## src/rtl/add_accumulator.sv

```systemverilog
// Streaming accumulator: each accepted operand is added through an N-stage ripple-carry
// datapath, and the carry-outs are counted in CW extra high-order bits.

module fulladd (
    input  logic i_a,
    input  logic i_b,
    input  logic i_cin,
    output logic o_s,
    output logic o_cout
);
    assign o_s    = i_a ^ i_b ^ i_cin;
    assign o_cout = (i_a & i_b) | (i_cin & (i_a ^ i_b));
endmodule

module add_accumulator #(
    parameter int N  = 4,
    parameter int CW = 4
) (
    input  logic              Clock,
    input  logic              Resetn,
    input  logic              in_valid,
    output logic              in_ready,
    input  logic [N-1:0]      in_data,
    input  logic              in_last,
    output logic              out_valid,
    input  logic              out_ready,
    output logic [N+CW-1:0]   out_sum,
    output logic              out_ovf,
    output logic [7:0]        out_terms
);
    // state | meaning
    // IDLE  | waiting for the first operand of a new sum
    // ACCUM | adding further operands until one is marked last
    // DONE  | total presented downstream, waiting for out_ready
    typedef enum logic [1:0] {S_IDLE, S_ACCUM, S_DONE} state_t;

    state_t            r_state;
    state_t            w_next;
    logic [N+CW-1:0]   r_acc;
    logic              r_ovf;
    logic [7:0]        r_terms;
    logic              r_armed;

    logic [N:0]        w_carry;
    logic [N-1:0]      w_sum_lo;
    logic [CW-1:0]     w_upper_inc;
    logic              w_wrap;
    logic              w_accept;

    assign w_carry[0] = 1'b0;

    for (genvar i = 0; i < N; i++) begin : g_ripple
        fulladd u_fa (
            .i_a    (r_acc[i]),
            .i_b    (in_data[i]),
            .i_cin  (w_carry[i]),
            .o_s    (w_sum_lo[i]),
            .o_cout (w_carry[i+1])
        );
    end

    assign w_upper_inc = r_acc[N+CW-1:N] + CW'(w_carry[N]);
    assign w_wrap      = w_carry[N] & (&r_acc[N+CW-1:N]);

    // r_armed keeps in_ready low for the cycle right after a reset edge
    assign in_ready  = r_armed && (r_state != S_DONE);
    assign out_valid = (r_state == S_DONE);
    assign w_accept  = in_valid && in_ready;

    assign out_sum   = r_acc;
    assign out_ovf   = r_ovf;
    assign out_terms = r_terms;

    always_comb begin
        w_next = r_state;
        case (r_state)
            S_IDLE: begin
                if (w_accept) w_next = in_last ? S_DONE : S_ACCUM;
            end
            S_ACCUM: begin
                if (w_accept && in_last) w_next = S_DONE;
            end
            S_DONE: begin
                if (out_ready) w_next = S_IDLE;
            end
            default: w_next = S_IDLE;
        endcase
    end

    always_ff @(posedge Clock) begin
        if (!Resetn) begin
            r_state <= S_IDLE;
            r_acc   <= '0;
            r_ovf   <= 1'b0;
            r_terms <= 8'd0;
            r_armed <= 1'b0;
        end else begin
            r_state <= w_next;
            r_armed <= 1'b1;
            if (w_accept) begin
                if (r_state == S_IDLE) begin
                    r_acc   <= {{CW{1'b0}}, in_data};
                    r_ovf   <= 1'b0;
                    r_terms <= 8'd1;
                end else begin
                    r_acc   <= {w_upper_inc, w_sum_lo};
                    r_ovf   <= r_ovf | w_wrap;
                    r_terms <= r_terms + {7'd0, (r_terms != 8'd255)};
                end
            end
        end
    end
endmodule

```

## config.mk

```make
export PLATFORM = asap7
export DESIGN_NAME = add_accumulator
export DESIGN_NICKNAME = d
export VERILOG_FILES = /design/src/rtl/add_accumulator.sv
export SDC_FILE = /design/constraint.sdc
export NUM_CORES = 1
export LEC_CHECK = 0
export ABC_AREA = 1
export BUFFER_PORTS_ARGS = -buffer_cell BUFx2_ASAP7_75t_R
export CAP_MARGIN = 20
export CORE_ASPECT_RATIO = 1.5
export CORE_MARGIN = 0.75
export CORE_UTILIZATION = 30
export CORNER = BC
export DETAILED_ROUTE_END_ITERATION = 10
export GPL_ROUTABILITY_DRIVEN = 0
export GPL_TIMING_DRIVEN = 0
export MAX_ROUTING_LAYER = M5
export PLACE_DENSITY = 0.59
export SYNTH_ARGS = -nofsm -noshare
export SYNTH_HDL_FRONTEND = slang
export SYNTH_HIERARCHICAL = 1
export SYNTH_MINIMUM_KEEP_SIZE = 0
export SYNTH_SLANG_ARGS = --single-unit
```

## constraint.sdc

```tcl
# times in ps, capacitances in fF
create_clock -name Clock -period 410 [get_ports Clock]
set_input_delay 41 -clock Clock [delete_from_list [all_inputs] [get_ports Clock]]
set_output_delay 41 -clock Clock [all_outputs]
set_load 1 [all_outputs]
```

Word level (Yosys, flattened, before mapping)
Cells that the tools add are included.
- word-level logic and storage cells: 48
- register bits after elaboration: 20
- input bits: 9
- output and inout port bits: 19
- multiplexer cells: 9
- eq/ne operators: 7
- $add $sub $neg: 2
- reduce and logical (&&, ||, !) cells: 6
- bitwise operators: 19
- operators with widths (operator ; number):
    two-way mux 8 bit ; 2
    adder 8 x 1 -> 8 bit ; 1
    AND 1 bit ; 8
    two-way mux 2 bit ; 4
    inequality test 8 bit, second input constant ; 1
    XOR 1 bit ; 7
    inequality test 2 bit, second input constant ; 3
    case mux 2 bit (3 select lines) ; 1
    adder 4 x 1 -> 4 bit ; 1
    OR 1 bit ; 4
    AND reduction 4 bit ; 1
    logical AND 1 bit ; 3
    AND reduction 3 bit ; 1
    == test 2 x 1 -> 1 bit, second input constant ; 1
    == test 2 bit, second input constant ; 1
    logical NOT 2 bit ; 1
    two-way mux 1 bit ; 2
    inequality test 2 x 1 -> 1 bit, second input constant ; 1

Longest topological paths before layout
Gate-level depths: netlist of run 1.
- depth after elaboration: 10
- gate-level depth with buffers: 16
- gate-level depth less buffers: 16

Cells and area by module
Netlist of run 1, hierarchy kept.
- by module, submodules not included (module ; cells an instance ; instances ; area each (um2) ; sequential area each (um2)):
    add_accumulator ; 143 ; 1 ; 17.029 ; 5.832
    fulladd ; 3 ; 4 ; 0.350 ; 0.000

Least setup slack after synthesis of run 1
OpenSTA, ideal clock, no wires.
- path kind: register to register
- start point: reg r_acc[0] (netlist: out_sum[0])
- end point: reg r_acc[6] (netlist: out_sum[6])
- arrival: 245.4 ps
- buffers on the path: 0
- setup time: 14.5 ps
- path slack: 150.1 ps
- cell stages (with the launch flop): 15
- data required time: 395.5 ps
- period minus slack after synthesis: 259.9 ps
- cells stage by stage: DFFHQNx1 > INVx1 > FAx1 > INVx3 > FAx1 > INVx3 > FAx1 > INVx3 > FAx1 > INVx3 > INVx1 > NOR3x1 > XOR2x2 > OR3x1 > AOI21x1
- longest elaborated chain between the ends: 9
- RTL lines (element ; line ; RTL):
    start, declared ; 39 ; logic [N+CW-1:0] r_acc;
    start signal, assigned ; 102 ; r_acc <= {{CW{1'b0}}, in_data};
    start signal, assigned ; 106 ; r_acc <= {w_upper_inc, w_sum_lo};
    AND 1 bit ; 12 ; assign o_cout = (i_a & i_b) | (i_cin & (i_a ^ i_b));
    named net w_carry[1] ; 44 ; logic [N:0] w_carry;
    AND 1 bit ; 12 ;
    OR 1 bit ; 12 ;
    named net w_carry[2] ; 44 ;
    AND 1 bit ; 12 ;
    OR 1 bit ; 12 ;
    named net w_carry[3] ; 44 ;
    AND 1 bit ; 12 ;
    OR 1 bit ; 12 ;
    named net w_carry[4] ; 44 ;
    adder 4 x 1 -> 4 bit ; 62 ; assign w_upper_inc = r_acc[N+CW-1:N] + CW'(w_carry[N]);
    two-way mux 8 bit ; 101 ; if (r_state == S_IDLE) begin
The timed path passes the listed nets, and every way through them passes these cells.
A chain may end at the register's enable or synchronous reset.

Final worst setup path of run 1
- start point: reg r_acc[0] (netlist: out_sum[0])
- end point: reg r_acc[7] (netlist: out_sum[7])
Same word-level chain as after synthesis.

==> run summary, run 1 <==
The flow ran to the end, and the final reports show no timing, DRC or antenna violations. The startpoint identified for the worst register-to-register timing path is out_sum[0]$_SDFFE_PN0P_. After synthesis, the cell types taking the most area are DFFHQNx1_ASAP7_75t_R (32%), NAND2x1_ASAP7_75t_R (7.6%), OA21x2_ASAP7_75t_R (6.6%), INVx1_ASAP7_75t_R (6.2%), AOI21x1_ASAP7_75t_R (5.7%). The post-synthesis net count is 168. The worst reg2reg path depth is 16. Across the run, the number of max-cap violations was 0. The portion of the clock cycle consumed by the worst path in the final layout is 66.02%. The worst hold path class is in -> reg. The number of nets with antenna violations after routing is 0.

Setup repair after global routing left no endpoint under its margin. The count of buffers from port buffering is 27. For this run, the detailed router's first-pass iteration total came to 2. The multi-input combinational cells in the finished layout cover a total of 10.02 um^2. The worst hold endpoint is r_armed$_DFF_P_. The clock period minus worst slack is 270.7 ps. The fraction of layout cells with a size suffix above 1 came out at 37.63%.

Clock latency on the worst-skew pair, taken at its later pin, is 35 ps. The start point of the worst hold path is Resetn. The static leakage came out at 0.01323 uW. Of the total synthesized cell area, the portion taken by XOR and XNOR cells is 0.8703%.

The synthesized netlist devotes 4.430% of its cell area to adder and majority cells. The number of cells on the worst hold path came out at 1. Averaged over all synthesized cells, the footprint is 0.1189 um^2.

Of the synthesized area, sequential elements account for 31.65%. The repair_antennas step left the layout with diodes totalling 0. The register cell area after layout is 5.832 um^2. The largest net degree at the start of global routing came out at 12. The end-of-flow core utilization is 37.82%. The total number of H-tree levels is 1.

The count of yosys warnings during synthesis came out at 36. The buffers inserted during post-CTS setup optimization came out at 0. The core footprint is 60.22 um^2. The achievable frequency came out at 3695 MHz. The number of buffers inserted during clock tree synthesis is 3. The arrival time at the worst endpoint is 298 ps. In this run the core area contains 35 standard-cell rows.

The worst clock skew on the final layout came out at 2.389 ps. The max-slew violation total from the final report came out at 0. The actual transition at the worst max-transition pin is 48.86 ps. The critical path is of the reg -> reg type.

CTS saw 20 sinks. Fill cells in the final layout number 332. The count of endpoints failing setup in the final report came out at 0.

Synthesis inferred 20 register bits. The post-synthesis simple-gate area fraction came out at 29.03%. The die is 7.899 um wide. The clock-pin slew on the worst setup and hold paths is 27 ps. Of all cell types, the one taking the most synthesized area is DFFHQNx1_ASAP7_75t_R. After clock tree synthesis, the flow added hold-fix buffers numbering 0. The total power per unit cell area came out at 6853 nW/um^2. The total placed cells including tap cells is 252. The starting utilization of the core area is 30.61%. The number of design rule violations left after detail routing is 0. The total congestion overflow after global routing came out at 0.

The top-level I/O count came out at 28. The count of unique library cells instantiated by Yosys is 27. The worst relative slew slack came out at 84.73%.

After synthesis, the largest family of logic cells by area is simple AND/OR/NAND/NOR gates. After the flow finishes, the layout carries non-filler instances totaling 256. The maximum fanout count along the critical path came out at 3.

The final routed wirelength across all metal layers came out at 326 um. The worst setup path is launched from a flip-flop. The count of endpoints failing hold in the final timing report is 0. The detail-routed net length per standard cell is 1.273 um.

The worst setup path is captured at a flip-flop. The internal reg-to-reg setup slack came out at 139 ps. The final route contains 1271 vias. The number of gates resized after CTS came out at 0. The power after layout came out at 156.1 uW. Counting along the longest clock path gives a buffer depth of 2.

The reg-to-reg endpoint is out_sum[7]$_SDFFE_PN0P_. From synthesis to final layout, the design area changed by 23.58%. The number of vias per cell after detailed routing is 4.965.

The area share of the leading cell type in the synthesized netlist came out at 31.65%. The post-synthesis instance total came out at 155. The chip height came out at 11.10 um. The worst IR drop on VDD came out at 1.095 mV. The floorplan die area is 87.67 um^2. The total negative slack is 0 ps.

The placed wire-length estimate came out at 259.8 um. The DRC marker count from the first detailed-route iteration came out at 32. The area fraction in compound gates after synthesis came out at 20.02%. The final net count came out at 200.

The overall fraction of global-route tracks in use came out at 6.349%. The library cell used as clock root buffer is BUFx2_ASAP7_75t_R. The data required time at the worst endpoint is 437 ps. The cell area after synthesis came out at 18.43 um^2. The clock tree from TritonCTS is done. The first global-routing pass estimated 534 um of wire. The number of global-route vias before repair is 1296.
stage by stage:
| step | hold WS [ps] | setup slack, ps | instance area [um^2] |
|---|---|---|---|
| after global placement | 39.15 | 129.9 | 22.44 |
| after CTS | 11.80 | 137.6 | 22.77 |
| after floorplan | 31.80 | 150.1 | 18.43 |
| after global routing | 11.35 | 123.7 | 22.77 |
| final | 11.79 | 139.3 | 22.77 |
| after detailed placement | 39.40 | 131.4 | 22.44 |
worst max-delay path, stage by stage (launching register included):
cell,delay [ps]
DFFHQNx1_ASAP7_75t_R,39
INVx1_ASAP7_75t_R,14
FAx1_ASAP7_75t_R,25
INVx3_ASAP7_75t_R,8
FAx1_ASAP7_75t_R,22
INVx3_ASAP7_75t_R,8
FAx1_ASAP7_75t_R,23
INVx3_ASAP7_75t_R,8
FAx1_ASAP7_75t_R,22
INVx3_ASAP7_75t_R,8
INVx1_ASAP7_75t_R,11
NOR3x1_ASAP7_75t_R,18
NAND2x1_ASAP7_75t_R,19
NAND2x1_ASAP7_75t_R,9
AOI21x1_ASAP7_75t_R,10
NAND2x1_ASAP7_75t_R,8
AOI21x1_ASAP7_75t_R,9
logic make-up after synthesis:
group	after synthesis
and+or+nand+nor	52
buffers and inverters	42
AOI/OAI and AO/OA	35
DFF	20
adders and majority gates	4
xor gates and xnor gates	1
other	1
worst max-delay path by stage:
stage	start	end	slack [ps]	cells after the start
floorplan	out_sum[0]$_SDFFE_PN0P_	out_sum[6]$_SDFFE_PN0P_	150	14
global placement	in_data[0]	out_sum[7]$_SDFFE_PN0P_	130	16
detailed placement	in_data[0]	out_sum[7]$_SDFFE_PN0P_	131	16
CTS	out_sum[0]$_SDFFE_PN0P_	out_sum[7]$_SDFFE_PN0P_	138	16
global route	out_sum[0]$_SDFFE_PN0P_	out_sum[7]$_SDFFE_PN0P_	124	16
finish	out_sum[0]$_SDFFE_PN0P_	out_sum[7]$_SDFFE_PN0P_	139	16
cells in the final DEF, fill, tap and decap left out, types with 2 or more instances in the layout:
master                instances
NOR2x2_ASAP7_75t_R            2
INVx4_ASAP7_75t_R             2
AND2x2_ASAP7_75t_R            3
INVx3_ASAP7_75t_R             8
OAI21x1_ASAP7_75t_R           5
AND3x1_ASAP7_75t_R            7
DFFHQNx1_ASAP7_75t_R         20
BUFx6f_ASAP7_75t_R            3
INVx2_ASAP7_75t_R             2
OA21x2_ASAP7_75t_R           12
AO21x1_ASAP7_75t_R            7
NAND2x1_ASAP7_75t_R          16
NAND3x1_ASAP7_75t_R           5
AOI21x1_ASAP7_75t_R           9
INVx1_ASAP7_75t_R            26
AND3x2_ASAP7_75t_R            2
NOR3x1_ASAP7_75t_R            3
FAx1_ASAP7_75t_R              4
OR3x1_ASAP7_75t_R             2
NOR2x1_ASAP7_75t_R           10
BUFx2_ASAP7_75t_R            30
state kept, by name, summed over array words and instances (netlist names):
| signal | count |
|---|---|
| out_sum | 8 |
| r_armed | 1 |
| r_state | 2 |
| out_ovf | 1 |
| out_terms | 8 |
final cells by class:
cell class / instances / area share, %
Timing Repair Buffer: 27 / 8.643
Sequential cell: 20 / 25.61
Clock buffer: 4 / 1.472
Tap cell: 70 / 8.963
Tie cell: 1 / 0.1921
Multi-Input combinational cell: 92 / 43.98
Inverter: 38 / 8.835
Buffer: 4 / 2.305
Yosys cell counts, drive strengths merged:
cell type   n
AND2        3
AND3        9
AO21        8
AOI21       9
BUF         4
DFFHQN     20
FA          4
INV        38
NAND2      17
NAND3       5
NOR2       12
NOR3        3
OA21       12
OA211       1
OAI21       5
OR3         2
OR4         1
TIELO       1
XOR2        1
power breakdown:
group | internal, uW | switching, uW | leakage, uW | total, uW
clock network | 15.8 | 24.5 | 0.000217 | 40.3
registers | 75.7 | 1.21 | 0.00327 | 76.9
logic | 17.0 | 21.8 | 0.00975 | 38.8
layer usage:
layer / wire, um / GRT usage (%) / share of wire [%] / up-vias
M2: 124 / 9.830 / 38 / 678
M4: 15 / 0.8955 / 4.6 / 17
M6: 0 / - / 0 / 0
M7: 0 / - / 0 / -
M3: 171 / 10.78 / 52 / 45
M1: - / - / - / 531
M5: 14 / 1.908 / 4.3 / 0
(Power assumes the default switching activity.)
==> run 2: changes to the inputs <==
--- a/config.mk
+++ b/config.mk
@@ -5,7 +5,7 @@
 export SDC_FILE = /design/constraint.sdc
 export NUM_CORES = 1
 export LEC_CHECK = 0
-export ABC_AREA = 1
+export ABC_AREA = 0
 export BUFFER_PORTS_ARGS = -buffer_cell BUFx2_ASAP7_75t_R
 export CAP_MARGIN = 20
 export CORE_ASPECT_RATIO = 1.5
@@ -16,7 +16,7 @@
 export GPL_ROUTABILITY_DRIVEN = 0
 export GPL_TIMING_DRIVEN = 0
 export MAX_ROUTING_LAYER = M5
-export PLACE_DENSITY = 0.59
+export PLACE_DENSITY = 0.62
 export SYNTH_ARGS = -nofsm -noshare
 export SYNTH_HDL_FRONTEND = slang
 export SYNTH_HIERARCHICAL = 1
==> constraint.sdc (replaced) <==
# times in ps, capacitances in fF
create_clock -name Clock -period 238 [get_ports Clock]
set_input_delay 23.8 -clock Clock [delete_from_list [all_inputs] [get_ports Clock]]
set_output_delay 23.8 -clock Clock [all_outputs]
set_load 1 [all_outputs]
==> run summary, run 2 <==
The number of placement rows is 32 (was 35). The worst hold endpoint was r_state[0]$_SDFFE_PN0P_ (was r_armed$_DFF_P_). The clock tree from TritonCTS is done (unchanged).

The final-layout fill cell count came out at 274 (was 332). The largest net degree at the start of global routing came out at 12 (unchanged). The overall fraction of global-route tracks in use is 6.544% (was 6.349%). The start point of the worst hold path is in_last (was Resetn). The overall via count from detail_route is 1186 (was 1271). The worst reg2reg path depth came out at 13 (was 16). The worst clock skew on the final layout is 2.749 ps (was 2.389 ps). The mean cell area of the mapped netlist is 0.1306 um^2 (was 0.1189 um^2). The library cell used as clock root buffer was BUFx2_ASAP7_75t_R (unchanged). The startpoint of the lowest-slack register-to-register path is out_sum[0]$_SDFFE_PN0P_ (unchanged).

The reg-to-reg endpoint was out_ovf$_SDFFE_PN0P_ (was out_sum[7]$_SDFFE_PN0P_). The starting utilization of the core area is 31.31% (was 30.61%). Cell types occupying the most area after synthesis: DFFHQNx1_ASAP7_75t_R (36%), OA211x2_ASAP7_75t_R (5.8%), INVx1_ASAP7_75t_R (5.2%), FAx1_ASAP7_75t_R (5.1%), OR4x1_ASAP7_75t_R (4.4%) (was DFFHQNx1_ASAP7_75t_R (32%), NAND2x1_ASAP7_75t_R (7.6%), OA21x2_ASAP7_75t_R (6.6%), INVx1_ASAP7_75t_R (6.2%), AOI21x1_ASAP7_75t_R (5.7%)).

The max-slew violation total from the final report was 0 (unchanged). The register cell area after layout came out at 5.832 um^2 (unchanged). The internal power came out at 184.2 uW (was 108.6 uW). The clock-pin slew on the worst setup and hold paths came to 26 ps (was 27 ps). The type of the setup path with the least slack is reg -> reg (unchanged). The total congestion overflow after global routing came out at 0 (unchanged). The switching part of the total power is 28.83% (was 30.43%). The achievable frequency came out at 4077 MHz (was 3695 MHz). The share of the yosys chip area belonging to registers came out at 36.30% (was 31.65%). The sequential group share of total power came out at 51.1% (was 49.3%). The total power per unit cell area was 12670 nW/um^2 (was 6853 nW/um^2). The area share of the leading cell type in the synthesized netlist came out at 36.30% (was 31.65%).

The number of design rule violations left after detail routing came out at 0 (unchanged). The number of gates resized after CTS is 0 (unchanged). The maximum fanout count along the critical path is 3 (unchanged). The fraction of registers with async set or reset after synthesis was 0% (unchanged). The number of vias per cell after detailed routing was 5.391 (was 4.965). The logic gate share of total power came out at 22.5% (was 24.9%). The number of nets with antenna violations after routing is 0 (unchanged). The width of the chip is 7.475 um (was 7.899 um).

The top-level I/O count came out at 28 (unchanged). The internal reg-to-reg setup slack was -7 ps (was 139 ps). The fraction of layout cells with a size suffix above 1 came out at 49.36% (was 37.63%).

The library cell with the highest instance count after synthesis is DFFHQNx1_ASAP7_75t_R (was INVx1_ASAP7_75t_R). The synthesized flop and latch total came out at 20 (unchanged). The wire length of the first global-routing pass was 516 um (was 534 um). The fraction of power consumed by the clock network was 26.4% (was 25.8%). Commonest cells after routing, fill and taps aside: BUFx2_ASAP7_75t_R (32), DFFHQNx1_ASAP7_75t_R (20), INVx1_ASAP7_75t_R (17) (was BUFx2_ASAP7_75t_R (30), INVx1_ASAP7_75t_R (26), DFFHQNx1_ASAP7_75t_R (20)). The detail-routed net length per standard cell came out at 1.350 um (was 1.273 um).

Status: complete, but fails checks (was finished, final reports clean). The cell area after synthesis came out at 16.07 um^2 (was 18.43 um^2). The post-synthesis net count was 136 (was 168). The number of buffers on the longest clock path is 2 (unchanged). The worst IR drop on VDD is 2.210 mV (was 1.095 mV). The worst hold path class is in -> reg (unchanged). Leading post-synthesis cells by instance count: DFFHQNx1_ASAP7_75t_R (20), INVx1_ASAP7_75t_R (19), INVx3_ASAP7_75t_R (8), OA211x2_ASAP7_75t_R (8), OR4x1_ASAP7_75t_R (7) (was INVx1_ASAP7_75t_R (26), DFFHQNx1_ASAP7_75t_R (20), NAND2x1_ASAP7_75t_R (16), OA21x2_ASAP7_75t_R (12), NOR2x1_ASAP7_75t_R (10)).

The placement-stage worst setup slack is -6.647 ps (was 131.4 ps). The area used by multi-input combinational logic is 8.034 um^2 (was 10.02 um^2). The count of yosys warnings during synthesis came out at 36 (unchanged). The actual transition at the worst max-transition pin came out at 48.96 ps (was 48.86 ps).

The worst setup slack after layout came out at -7.288 ps (was 139.3 ps). The most used flip-flop cell after synthesis was DFFHQNx1_ASAP7_75t_R (unchanged). The worst relative slew slack is 84.70% (was 84.73%). The cell accounting for the most synthesized area is DFFHQNx1_ASAP7_75t_R (unchanged).

The placed wire-length estimate is 239.2 um (was 259.8 um). The number of global-route vias before repair was 1282 (was 1296). The most common library cell in the layout ignoring fill and taps is BUFx2_ASAP7_75t_R (unchanged). The final net count was 170 (was 200). The count of endpoints failing setup in the final report is 2 (was 0). The number of clock sinks is 20 (unchanged). The final routed wirelength across all metal layers is 297 um (was 326 um). The power after layout is 258.9 uW (was 156.1 uW). The static leakage is 0.01155 uW (was 0.01323 uW). The clock period minus worst slack is 245.3 ps (was 270.7 ps). The chip height is 10.46 um (was 11.10 um).

The later-pin clock latency in the skew report came out at 35 ps (about the same). The antenna cell count is 0 (unchanged). The arrival time at the worst endpoint came out at 270 ps (was 298 ps). The total number of H-tree levels was 1 (unchanged). The number of cells on the worst hold path came out at 3 (was 1). The number of buffers inserted during clock tree synthesis came out at 3 (unchanged). The sort of element at the end of the critical path is a flip-flop (unchanged). The post-synthesis to final-layout area growth came to 27.13% (was 23.58%).

The worst hold margin came out at 3.502 ps (was 11.79 ps). The count of endpoints failing hold in the final timing report is 0 (unchanged). The count of buffers from port buffering is 27 (unchanged).

The DRC marker count from the first detailed-route iteration is 32 (unchanged). The count of unique library cells instantiated by Yosys came out at 34 (was 27). The data required time at the worst endpoint was 263 ps (was 437 ps). The core footprint came out at 51.32 um^2 (was 60.22 um^2). The switching power is 74.62 uW (was 47.49 uW). The portion of the clock cycle consumed by the worst path in the final layout came to 103.1% (was 66.02%). The post-synthesis instance total was 123 (was 155).

Setup repair after global routing missed its margin: yes (was no). The number of max-capacitance violations reported is 0 (unchanged). The detailed-routing iteration count for the pre-antenna-repair pass is 3 (was 2). The floorplan die area is 78.21 um^2 (was 87.67 um^2).

The final reports fail on negative setup slack. The kind of start point of the critical path is a flip-flop (unchanged).
## run 2: cell count changes after synthesis, sizes merged, moves of 5 or more
cell / before / now
AO21: 8 / 1
AOI21: 9 / 1
INV: 38 / 30
NAND2: 17 / 4
NAND3: 5 / 0
NOR2: 12 / 2
OA21: 12 / 4
OA211: 1 / 8
OR3: 2 / 7
OR4: 1 / 7
## run 2: cells by family after synthesis
| family | count (synthesis) | share of synthesized area, % |
|---|---|---|
| buf+inv | 35 | 13.43 |
| other cells | 1 | 0.2722 |
| fa+ha+maj | 4 | 5.082 |
| simple gates | 35 | 21.60 |
| compound gates | 28 | 23.32 |
| flops | 20 | 36.30 |
## run 2: cell type report
class / count / area share (%)
plain buffers: 5 / 2.784
clock buffers: 4 / 1.642
inverters: 30 / 7.923
multi-input cells: 67 / 39.33
flip-flops and latches: 20 / 28.55
well taps: 64 / 9.136
tie cells: 1 / 0.2141
repair buffers: 29 / 10.42
## run 2: how the worst max path moves through the flow
stage	startpoint	to	slack, ps
finish	out_sum[0]$_SDFFE_PN0P_	out_ovf$_SDFFE_PN0P_	-7
detailed placement	out_sum[0]$_SDFFE_PN0P_	out_ovf$_SDFFE_PN0P_	-7
CTS	out_sum[0]$_SDFFE_PN0P_	out_ovf$_SDFFE_PN0P_	-9
global placement	out_sum[0]$_SDFFE_PN0P_	out_ovf$_SDFFE_PN0P_	-6
floorplan	out_sum[0]$_SDFFE_PN0P_	out_ovf$_SDFFE_PN0P_	-0.8
global route	out_sum[0]$_SDFFE_PN0P_	out_ovf$_SDFFE_PN0P_	-18
## run 2: what timing repair did
item	in CTS	in global routing
setup endpoints to repair	2	5
endpoints found under the hold margin	1	0
hold buffers	1	0
setup buffers	1	0
## run 2: stage by stage
step | cells | utilization (%) | setup TNS [ps] | cell area, um^2
after floorplan | 123 | - | -0.7518 | 16.10
after detailed placement | 214 | 38.84 | -13.50 | 19.93
after global routing | 220 | 39.80 | -42.86 | 20.43
after CTS | 220 | 39.80 | -12.57 | 20.43
after global placement | 214 | 38.84 | -11.69 | 19.93
final | 220 | 39.80 | -10.19 | 20.43
## run 2: power groups by stage
stage | sequential, uW | clock (uW) | combinational [uW]
final | 132 | 68.3 | 58.1
after detailed placement | 137 | 0 | 57.3
after global routing | 133 | 73.0 | 61.1
after CTS | 132 | 69.9 | 58.5
after floorplan | 137 | 0 | 45.0
after global placement | 137 | 0 | 56.8
## run 2: critical path, stage by stage, from the launching register on
cell	delay, ps
DFFHQNx1_ASAP7_75t_R	41
INVx2_ASAP7_75t_R	10
FAx1_ASAP7_75t_R	18
INVx3_ASAP7_75t_R	9
FAx1_ASAP7_75t_R	18
INVx3_ASAP7_75t_R	9
FAx1_ASAP7_75t_R	18
INVx3_ASAP7_75t_R	9
FAx1_ASAP7_75t_R	18
INVx3_ASAP7_75t_R	10
INVx2_ASAP7_75t_R	7
OR4x1_ASAP7_75t_R	32
OR3x1_ASAP7_75t_R	26
AOI21x1_ASAP7_75t_R	10
## run 2: routing by layer
| layer | track usage, % | vias to the layer above | wire [um] |
|---|---|---|---|
| M6 | - | 0 | 0 |
| M2 | 9.340 | 641 | 109 |
| M3 | 11.47 | 53 | 163 |
| M1 | - | 476 | - |
| M7 | - | - | 0 |
| M4 | 0.9969 | 16 | 12 |
| M5 | 2.373 | 0 | 12 |
==> run 3: changes to the inputs <==
--- a/config.mk
+++ b/config.mk
@@ -17,6 +17,7 @@
 export GPL_TIMING_DRIVEN = 0
 export MAX_ROUTING_LAYER = M5
 export PLACE_DENSITY = 0.62
+export RECOVER_POWER = 50
 export SYNTH_ARGS = -nofsm -noshare
 export SYNTH_HDL_FRONTEND = slang
 export SYNTH_HIERARCHICAL = 1
==> run summary, run 3 (synthesis gave the netlist of run 2 again) <==
The chip height is 10.46 um (unchanged). The launch point of the worst path is out_sum[0]$_SDFFE_PN0P_ (unchanged). The largest net degree at the start of global routing came out at 12 (unchanged). The number of buffers inserted during clock tree synthesis is 3 (unchanged). The overall via count from detail_route came out at 1186 (unchanged). The worst clock skew on the final layout is 2.749 ps (unchanged). The number of global-route vias before repair is 1282 (unchanged). The total congestion overflow after global routing is 0 (unchanged).

The top-level I/O count came out at 28 (unchanged). The sort of element at the end of the critical path is a flip-flop (unchanged). The total placed cells including tap cells is 214 (unchanged). The number of standard cells in the layout, taps in and fillers out came out at 220 (unchanged).

The end-of-flow core utilization was 39.77% (was 39.80%). The placed wire-length estimate came to 239.2 um (unchanged). The count of buffers from port buffering was 27 (unchanged). The internal reg-to-reg setup slack came out at -7 ps (about the same).

The detailed-routing iteration count for the pre-antenna-repair pass was 3 (unchanged). The floorplan die area is 78.21 um^2 (unchanged). The placement-stage worst setup slack is -6.647 ps (unchanged). The antenna cell count is 0 (unchanged). The arrival time at the worst endpoint is 270 ps (about the same). The maximum fanout count along the critical path was 3 (unchanged). The number of design rule violations left after detail routing was 0 (unchanged). The number of buffers on the longest clock path is 2 (unchanged). The total power per unit cell area was 12680 nW/um^2 (was 12670 nW/um^2). The achievable frequency was 4077 MHz (unchanged). The worst hold path class is in -> reg (unchanged).

The final routed wirelength across all metal layers is 297 um (unchanged). The later-pin clock latency in the skew report is 35 ps (about the same). Violated checks: negative setup slack (unchanged). The data required time at the worst endpoint is 263 ps (about the same). The width of the chip came to 7.475 um (unchanged).

The worst relative slew slack came to 84.70% (unchanged). The most common library cell in the layout ignoring fill and taps is BUFx2_ASAP7_75t_R (unchanged). The detail-routed net length per standard cell is 1.350 um (unchanged).

The type of the setup path with the least slack is reg -> reg (unchanged). The library cell used as clock root buffer is BUFx2_ASAP7_75t_R (unchanged). Setup repair after global routing missed its margin: yes (unchanged).

The final net count came out at 170 (unchanged). The number of nets with antenna violations after routing came out at 0 (unchanged). The start point of the worst hold path is in_last (unchanged).

The number of clock sinks came to 20 (unchanged). The clock-pin slew on the worst setup and hold paths is 26 ps (about the same). The startpoint of the lowest-slack register-to-register path was out_sum[0]$_SDFFE_PN0P_ (unchanged). The worst IR drop on VDD came out at 2.210 mV (about the same).

The number of placement rows came out at 32 (unchanged). The post-synthesis to final-layout area growth was 27.04% (was 27.13%). The number of vias per cell after detailed routing is 5.391 (unchanged). The portion of the clock cycle consumed by the worst path in the final layout is 103.1% (unchanged). Commonest cells after routing, fill and taps aside: BUFx2_ASAP7_75t_R (32), DFFHQNx1_ASAP7_75t_R (20), INVx1_ASAP7_75t_R (18) (was BUFx2_ASAP7_75t_R (32), DFFHQNx1_ASAP7_75t_R (20), INVx1_ASAP7_75t_R (17)). The kind of start point of the critical path is a flip-flop (unchanged). The starting utilization of the core area is 31.31% (unchanged).

The max-slew violation total from the final report is 0 (unchanged). The total negative slack came out at -10.19 ps (unchanged). The total number of H-tree levels came out at 1 (unchanged). The overall fraction of global-route tracks in use came to 6.544% (unchanged). The count of endpoints failing hold in the final timing report is 0 (unchanged). The wire length of the first global-routing pass was 516 um (unchanged). The fraction of layout cells with a size suffix above 1 is 48.72% (was 49.36%). The actual transition at the worst max-transition pin is 48.96 ps (unchanged). The static leakage came out at 0.01153 uW (was 0.01155 uW). The clock period minus worst slack came out at 245.3 ps (unchanged). The core footprint came out at 51.32 um^2 (unchanged). The power after layout was 258.8 uW (was 258.9 uW).

The clock tree from TritonCTS is done (unchanged). The number of max-capacitance violations reported is 0 (unchanged). The count of endpoints failing setup in the final report is 2 (unchanged). The DRC marker count from the first detailed-route iteration came to 32 (unchanged). Status: complete, but fails checks (unchanged). The worst setup slack after layout came to -7.288 ps (unchanged).
-- run 3: cell types whose count changed in the layout (fill, tap and decap cells not counted) --
cell,delta
INVx1_ASAP7_75t_R,+1
INVx2_ASAP7_75t_R,-1
-- run 3: repair_timing --
item	4_1_cts	5_1_grt
resized for setup	0	0
setup buffers	1	0
endpoints found under the hold margin	1	0
gates cloned	0	0
endpoints found under the setup margin	2	5
hold buffers	1	0
-- run 3: area by class of cell --
cell class,instances,area [um^2]
clock buffers,4,0.3353
flip-flops and latches,20,5.832
repair buffers,29,2.129
inverters,30,1.604
tie cells,1,0.04374
multi-input cells,67,8.034
plain buffers,5,0.5686
fillers,275,30.91
well taps,64,1.866
-- run 3: critical path, stage by stage (launching register included) --
cell                  delay (ps)
DFFHQNx1_ASAP7_75t_R          41
INVx2_ASAP7_75t_R             10
FAx1_ASAP7_75t_R              18
INVx3_ASAP7_75t_R              9
FAx1_ASAP7_75t_R              18
INVx3_ASAP7_75t_R              9
FAx1_ASAP7_75t_R              18
INVx3_ASAP7_75t_R              9
FAx1_ASAP7_75t_R              18
INVx3_ASAP7_75t_R             10
INVx2_ASAP7_75t_R              7
OR4x1_ASAP7_75t_R             32
OR3x1_ASAP7_75t_R             26
AOI21x1_ASAP7_75t_R           10
-- run 3: per-stage QoR --
step,area [um^2],hold WS [ps]
6_report,20.41,3.502
5_1_grt,20.41,2.972
4_1_cts,20.43,2.612
3_5_place_dp,19.93,35.16
3_3_place_gp,19.93,35.13
2_1_floorplan,16.10,14.60
-- run 3: power breakdown --
| group | switching (uW) | internal (uW) |
|---|---|---|
| Clock | 41.1 | 27.3 |
| Combinational | 31.5 | 26.6 |
| Sequential | 1.99 | 130 |
| Total | 74.6 | 184 |
-- run 3: layer usage --
| layer | GRT usage (%) | routed length [um] | up-vias |
|---|---|---|---|
| M2 | 9.340 | 109 | 641 |
| M5 | 2.373 | 12 | 0 |
| M3 | 11.47 | 163 | 53 |
| M4 | 0.9969 | 12 | 16 |
| M6 | - | 0 | 0 |
| M1 | - | - | 476 |
| M7 | - | 0 | - |
-- run 3: path summary, 6_finish.rpt --
| kind | endpoint | cells after the start |
|---|---|---|
| worst max-delay path | out_ovf$_SDFFE_PN0P_ | 13 |
| worst min-delay path | r_state[0]$_SDFFE_PN0P_ | 3 |
| worst max register to register | out_ovf$_SDFFE_PN0P_ | 13 |
| worst min register to register | out_ovf$_SDFFE_PN0P_ | 1 |
